--- src/rtl/mem_arbiter.sv ---
// Two-port memory arbiter: instruction fetch (3-byte reads) and data
// reads/writes share one single-port synchronous-read 256x8 RAM.
// Data requests normally win; a starvation counter forces a fetch grant
// after STARVE_MAX consecutive fetch losses.
module mem_arbiter #(
    parameter int STARVE_MAX = 3
) (
    input  logic        clk,
    input  logic        rst_n,
    input  logic        if_req,
    input  logic [7:0]  if_addr,
    output logic [23:0] if_instr,
    output logic        if_valid,
    input  logic        dm_req,
    input  logic        dm_we,
    input  logic [7:0]  dm_addr,
    input  logic [7:0]  dm_wdata,
    output logic [7:0]  dm_rdata,
    output logic        dm_valid,
    output logic [7:0]  ram_addr,
    output logic        ram_we,
    output logic [7:0]  ram_wdata,
    input  logic [7:0]  ram_rdata,
    output logic        busy
);

    localparam int SW = (STARVE_MAX < 1) ? 1 : $clog2(STARVE_MAX + 1);

    typedef enum logic [2:0] {IDLE, FETCH, DRD, DWR, DONE} state_t;

    state_t        state;
    state_t        nextState;
    logic [SW-1:0] starveCnt;
    logic [1:0]    stepCnt;
    logic [7:0]    addrReg;
    logic [7:0]    wdataReg;
    logic          starveHit;
    logic          grantDm;
    logic          grantIf;
    logic [7:0]    fetchOff;

    // Arbitration: only evaluated in IDLE; dm wins unless fetch has starved.
    always_comb begin
        starveHit = (starveCnt == SW'(STARVE_MAX));
        grantDm   = (state == IDLE) && dm_req && !(if_req && starveHit);
        grantIf   = (state == IDLE) && if_req && !grantDm;
    end

    // State register.
    always_ff @(posedge clk or negedge rst_n) begin
        if (!rst_n) begin
            state <= IDLE;
        end else begin
            state <= nextState;
        end
    end

    // Next-state logic; stepCnt sequences the multi-cycle FETCH and DRD.
    always_comb begin
        nextState = state;
        case (state)
            IDLE: begin
                if (grantDm) begin
                    nextState = dm_we ? DWR : DRD;
                end else if (grantIf) begin
                    nextState = FETCH;
                end
            end
            FETCH:   if (stepCnt == 2'd3) nextState = DONE;
            DRD:     if (stepCnt == 2'd1) nextState = DONE;
            DWR:     nextState = DONE;
            DONE:    nextState = IDLE;
            default: nextState = IDLE;
        endcase
    end

    // Request latching, read-data capture, valid pulses and starvation count.
    always_ff @(posedge clk or negedge rst_n) begin
        if (!rst_n) begin
            starveCnt <= '0;
            stepCnt   <= 2'd0;
            addrReg   <= 8'd0;
            wdataReg  <= 8'd0;
            if_instr  <= 24'd0;
            dm_rdata  <= 8'd0;
            if_valid  <= 1'b0;
            dm_valid  <= 1'b0;
        end else begin
            if_valid <= 1'b0;
            dm_valid <= 1'b0;
            case (state)
                IDLE: begin
                    if (grantDm || grantIf) begin
                        addrReg  <= grantDm ? dm_addr : if_addr;
                        wdataReg <= dm_wdata;
                        stepCnt  <= 2'd0;
                    end
                    if (grantIf) begin
                        starveCnt <= '0;
                    end else if (grantDm && if_req && !starveHit) begin
                        starveCnt <= starveCnt + 1'b1;
                    end
                end
                FETCH: begin
                    stepCnt <= stepCnt + 2'd1;
                    case (stepCnt)
                        2'd1: if_instr[23:16] <= ram_rdata;
                        2'd2: if_instr[15:8]  <= ram_rdata;
                        2'd3: begin
                            if_instr[7:0] <= ram_rdata;
                            if_valid      <= 1'b1;
                        end
                        default: ;
                    endcase
                end
                DRD: begin
                    stepCnt <= stepCnt + 2'd1;
                    if (stepCnt == 2'd1) begin
                        dm_rdata <= ram_rdata;
                        dm_valid <= 1'b1;
                    end
                end
                DWR:     dm_valid <= 1'b1;
                default: ;
            endcase
        end
    end

    // RAM drive: fetch walks A, A+1, A+2 (holding A+2), data ops use A.
    always_comb begin
        fetchOff  = stepCnt[1] ? 8'd2 : {6'd0, stepCnt};
        busy      = (state != IDLE);
        ram_we    = (state == DWR);
        ram_wdata = (state == DWR) ? wdataReg : 8'd0;
        case (state)
            FETCH:    ram_addr = addrReg + fetchOff;
            DRD, DWR: ram_addr = addrReg;
            default:  ram_addr = 8'd0;
        endcase
    end

endmodule
--- config.mk ---
export PLATFORM = asap7
export DESIGN_NAME = mem_arbiter
export DESIGN_NICKNAME = d
export VERILOG_FILES = /design/src/rtl/mem_arbiter.sv
export SDC_FILE = /design/constraint.sdc
export NUM_CORES = 1
export LEC_CHECK = 0
export BUFFER_PORTS_ARGS = -buffer_cell BUFx2_ASAP7_75t_R
export CAP_MARGIN = 20
export CORE_MARGIN = 1
export CORE_UTILIZATION = 50
export CORNER = WC
export DETAILED_ROUTE_END_ITERATION = 8
export GPL_TIMING_DRIVEN = 0
export PLACE_DENSITY = 0.82
export SLEW_MARGIN = 20
export SYNTH_ARGS = -nofsm -noshare
export SYNTH_HDL_FRONTEND = slang
export SYNTH_SLANG_ARGS = --single-unit
--- constraint.sdc ---
# times in ps, capacitances in fF
create_clock -name clk -period 530 [get_ports clk]
set_clock_uncertainty 10 [all_clocks]
set_input_delay 26.5 -clock clk [delete_from_list [all_inputs] [get_ports clk]]
set_output_delay 26.5 -clock clk [all_outputs]
set_load 2 [all_outputs]
==> flow_metrics.env <==
export IMPL_hp_class="in -> reg"
export IMPL_first_global_vias=3583
export IMPL_peakVddDrop_uv=3640
export IMPL_ys_warn_count=1
export IMPL_slew_headroom_pct=62.2
export IMPL_dp_hpwl_um=695
export IMPL_finalCritPeriodShare_pct=96.6
export IMPL_n_fill_cell=426
export IMPL_ys_ff_latch=57
export IMPL_nets=600
export IMPL_worst_ep_arrival_time_ps=475
export IMPL_die_area_um2=130
export IMPL_cts_buffers=9
export IMPL_wl_per_cell_um=1.61
export IMPL_final_cell_mix="198 x BUFx2, 57 x DFFASRHQNx1, 57 x TIEHIx1"
export IMPL_routedLengthm2_um=340
export IMPL_postSynthAreaPerCell_um2=0.142
export IMPL_cp_start_kind="flop"
export IMPL_power_leakage_nw=649
export IMPL_routed_wl_m3_um=528
export IMPL_routed_wl_m4_um=101
export IMPL_tritoncts="done"
export IMPL_worstPathRequired_ps=494
export IMPL_dieHeight_um=11.4
export IMPL_drv_slew=0
export IMPL_final_util_pct=74.9
export IMPL_cts_root_buf="BUFx2"
export IMPL_ys_types=33
export IMPL_drcViolationCount=0
export IMPL_clkSinkCount=57
export IMPL_grt_max_degree=17
export IMPL_vias=3746
export IMPL_mostFrequentLayoutCell="BUFx2"
export IMPL_crit_type="reg -> out"
export IMPL_status="finished clean"
export IMPL_cellPowerDensity_nw_per_um2=10600
export IMPL_max_clock_freq_ghz=1.95
export IMPL_top_level_ports=89
export IMPL_drv_cap=0
export IMPL_num_rows=34
export IMPL_dieWidth_um=11.4
export IMPL_routed_wirelength_um=1020
export IMPL_dr_pass1_iters=4
export IMPL_core_um2=85.8
export IMPL_setup_tns_final_ps=0
export IMPL_hold_viol=0
export IMPL_portBuffers=88
export IMPL_fin_crit_ps=512
export IMPL_setup_ws_ps=18.2
export IMPL_power_uw=684
export IMPL_routed_via_density=5.90
export IMPL_diodes=0
export IMPL_htreeDepth=3
export IMPL_fin_hold_ws_ps=8.34
export IMPL_ys_seq_area_share_pct=48.8
export IMPL_place_gp_congestion=0.530
export IMPL_start_util_pct=51.6
export IMPL_grt_pass1_wl_um=1650
export IMPL_clk_latency_ps=90
export IMPL_gr_usage_all_layers_pct=9.50
export IMPL_cts_buffer_depth=2
export IMPL_crit_fanout=6
export IMPL_drtIter0Drc=122
export IMPL_setup_viol=0
export IMPL_cts_clk_slew_worst_paths_ps=44
export IMPL_place_ws_ps=81.0
export IMPL_tightestPinTransition_ps=121
export IMPL_end_kind="primary output"
export IMPL_synthCells=311
export IMPL_netlist_area_um2=44.3
export IMPL_drive_gt1_share_pct=50.8
export IMPL_area_delta_synth_final_pct=45.0
export IMPL_antenna_left=0
export IMPL_overflow=0
==> path summary, 6_finish.rpt <==
kind | depth (start not counted) | from | endpoint | slack, ps
setup / recovery | 6 | addrReg[2] | ram_addr[7] | 18
min in group asynchronous | 6 | rst_n | if_instr[13] | 28
max in group asynchronous | 8 | rst_n | addrReg[5] | 367
hold / removal | 4 | if_addr[1] | addrReg[1] | 8
hold reg to reg | 1 | starveCnt[0] | starveCnt[0] | 80
setup reg to reg | 7 | state[0] | addrReg[6] | 62
==> timing repair <==
| item | in CTS | in global routing |
|---|---|---|
| hold buffers | 72 | 4 |
| resized for setup | 0 | 4 |
| setup buffers | 3 | 15 |
| pin swaps | 0 | 1 |
| setup endpoints to repair | 2 | 3 |
| hold endpoints to repair | 83 | 7 |
==> metrics by stage <==
step / instance area [um2] / instances
after floorplan: 46.7 / 367
after global placement: 55.1 / 523
after detailed placement: 55.7 / 526
after CTS: 62.7 / 616
after global routing: 64.2 / 635
final: 64.2 / 635
==> registers in the layout, summed over array words and instances, names as in the netlist <==
register   cells
dm_valid       1
addrReg        8
wdataReg       8
starveCnt      2
dm_rdata       8
if_instr      24
if_valid       1
state          3
stepCnt        2
==> cells by family (layout without fill, tap and decap cells) <==
group	Yosys count	count (layout)	synth area share, %
buffers and inverters	73	273	11.1
flip-flops	57	57	48.8
AND/OR/NAND/NOR	88	88	17.8
other	1	57	0.0987
AO/OA/AOI/OAI	91	91	21.8
XOR/XNOR	1	1	0.362
==> cell type report <==
cell class	instances	area (um2)	area share, %
clock buffer	14	1.39	2.16
clock inverter	1	0.0875	0.136
multi-input combinational	180	17.7	27.6
inverter	50	2.27	3.54
tap	68	1.98	3.09
timing repair buffer	185	13.9	21.7
sequential	57	21.6	33.6
buffer	23	2.78	4.33
tie	57	2.49	3.88
==> per-layer routing <==
layer  up-vias  global-route usage [%]  part of all wire, %
M7           -                       0                    0
M6           0                       0                    0
M5           0                    3.79                  5.0
M4          59                    3.04                  9.9
M3         261                    20.2                   52
M2        1968                    19.3                   33
M1        1458                       -                    -
==> Yosys cell counts, drive strengths merged <==
cell	instances	area [um2]
XOR2	1	0.160
OR2	4	0.350
NAND2	29	2.54
OA21	42	4.29
DFFASRHQN	57	21.6
OR4	5	0.525
BUF	23	2.65
AND4	1	0.102
OR3	5	0.437
INV	50	2.27
AO22	2	0.292
AO21	25	2.19
OAI21	7	0.816
AO33	1	0.146
AOI21	1	0.117
AO221	8	1.17
NOR2	27	2.36
AOI22	2	0.292
AO32	3	0.350
TIEHI	1	0.0437
AND2	10	0.875
OR5	3	0.365
AND3	4	0.350
==> power by group <==
group / leakage (nW) / switching (mW) / internal [mW]
combinational: 486 / 0.181 / 0.224
clock: 23.6 / 0.0349 / 0.0341
sequential: 139 / 0.0367 / 0.173
==> worst max-delay path, stage by stage (launching register included) <==
cell	delay, ps
DFFASRHQNx1	93
BUFx3	43
OR4x1	70
OR4x2	72
AO21x1	33
AO22x2	39
BUFx2	33
No activity file was read; power rests on OpenSTA's default activity.
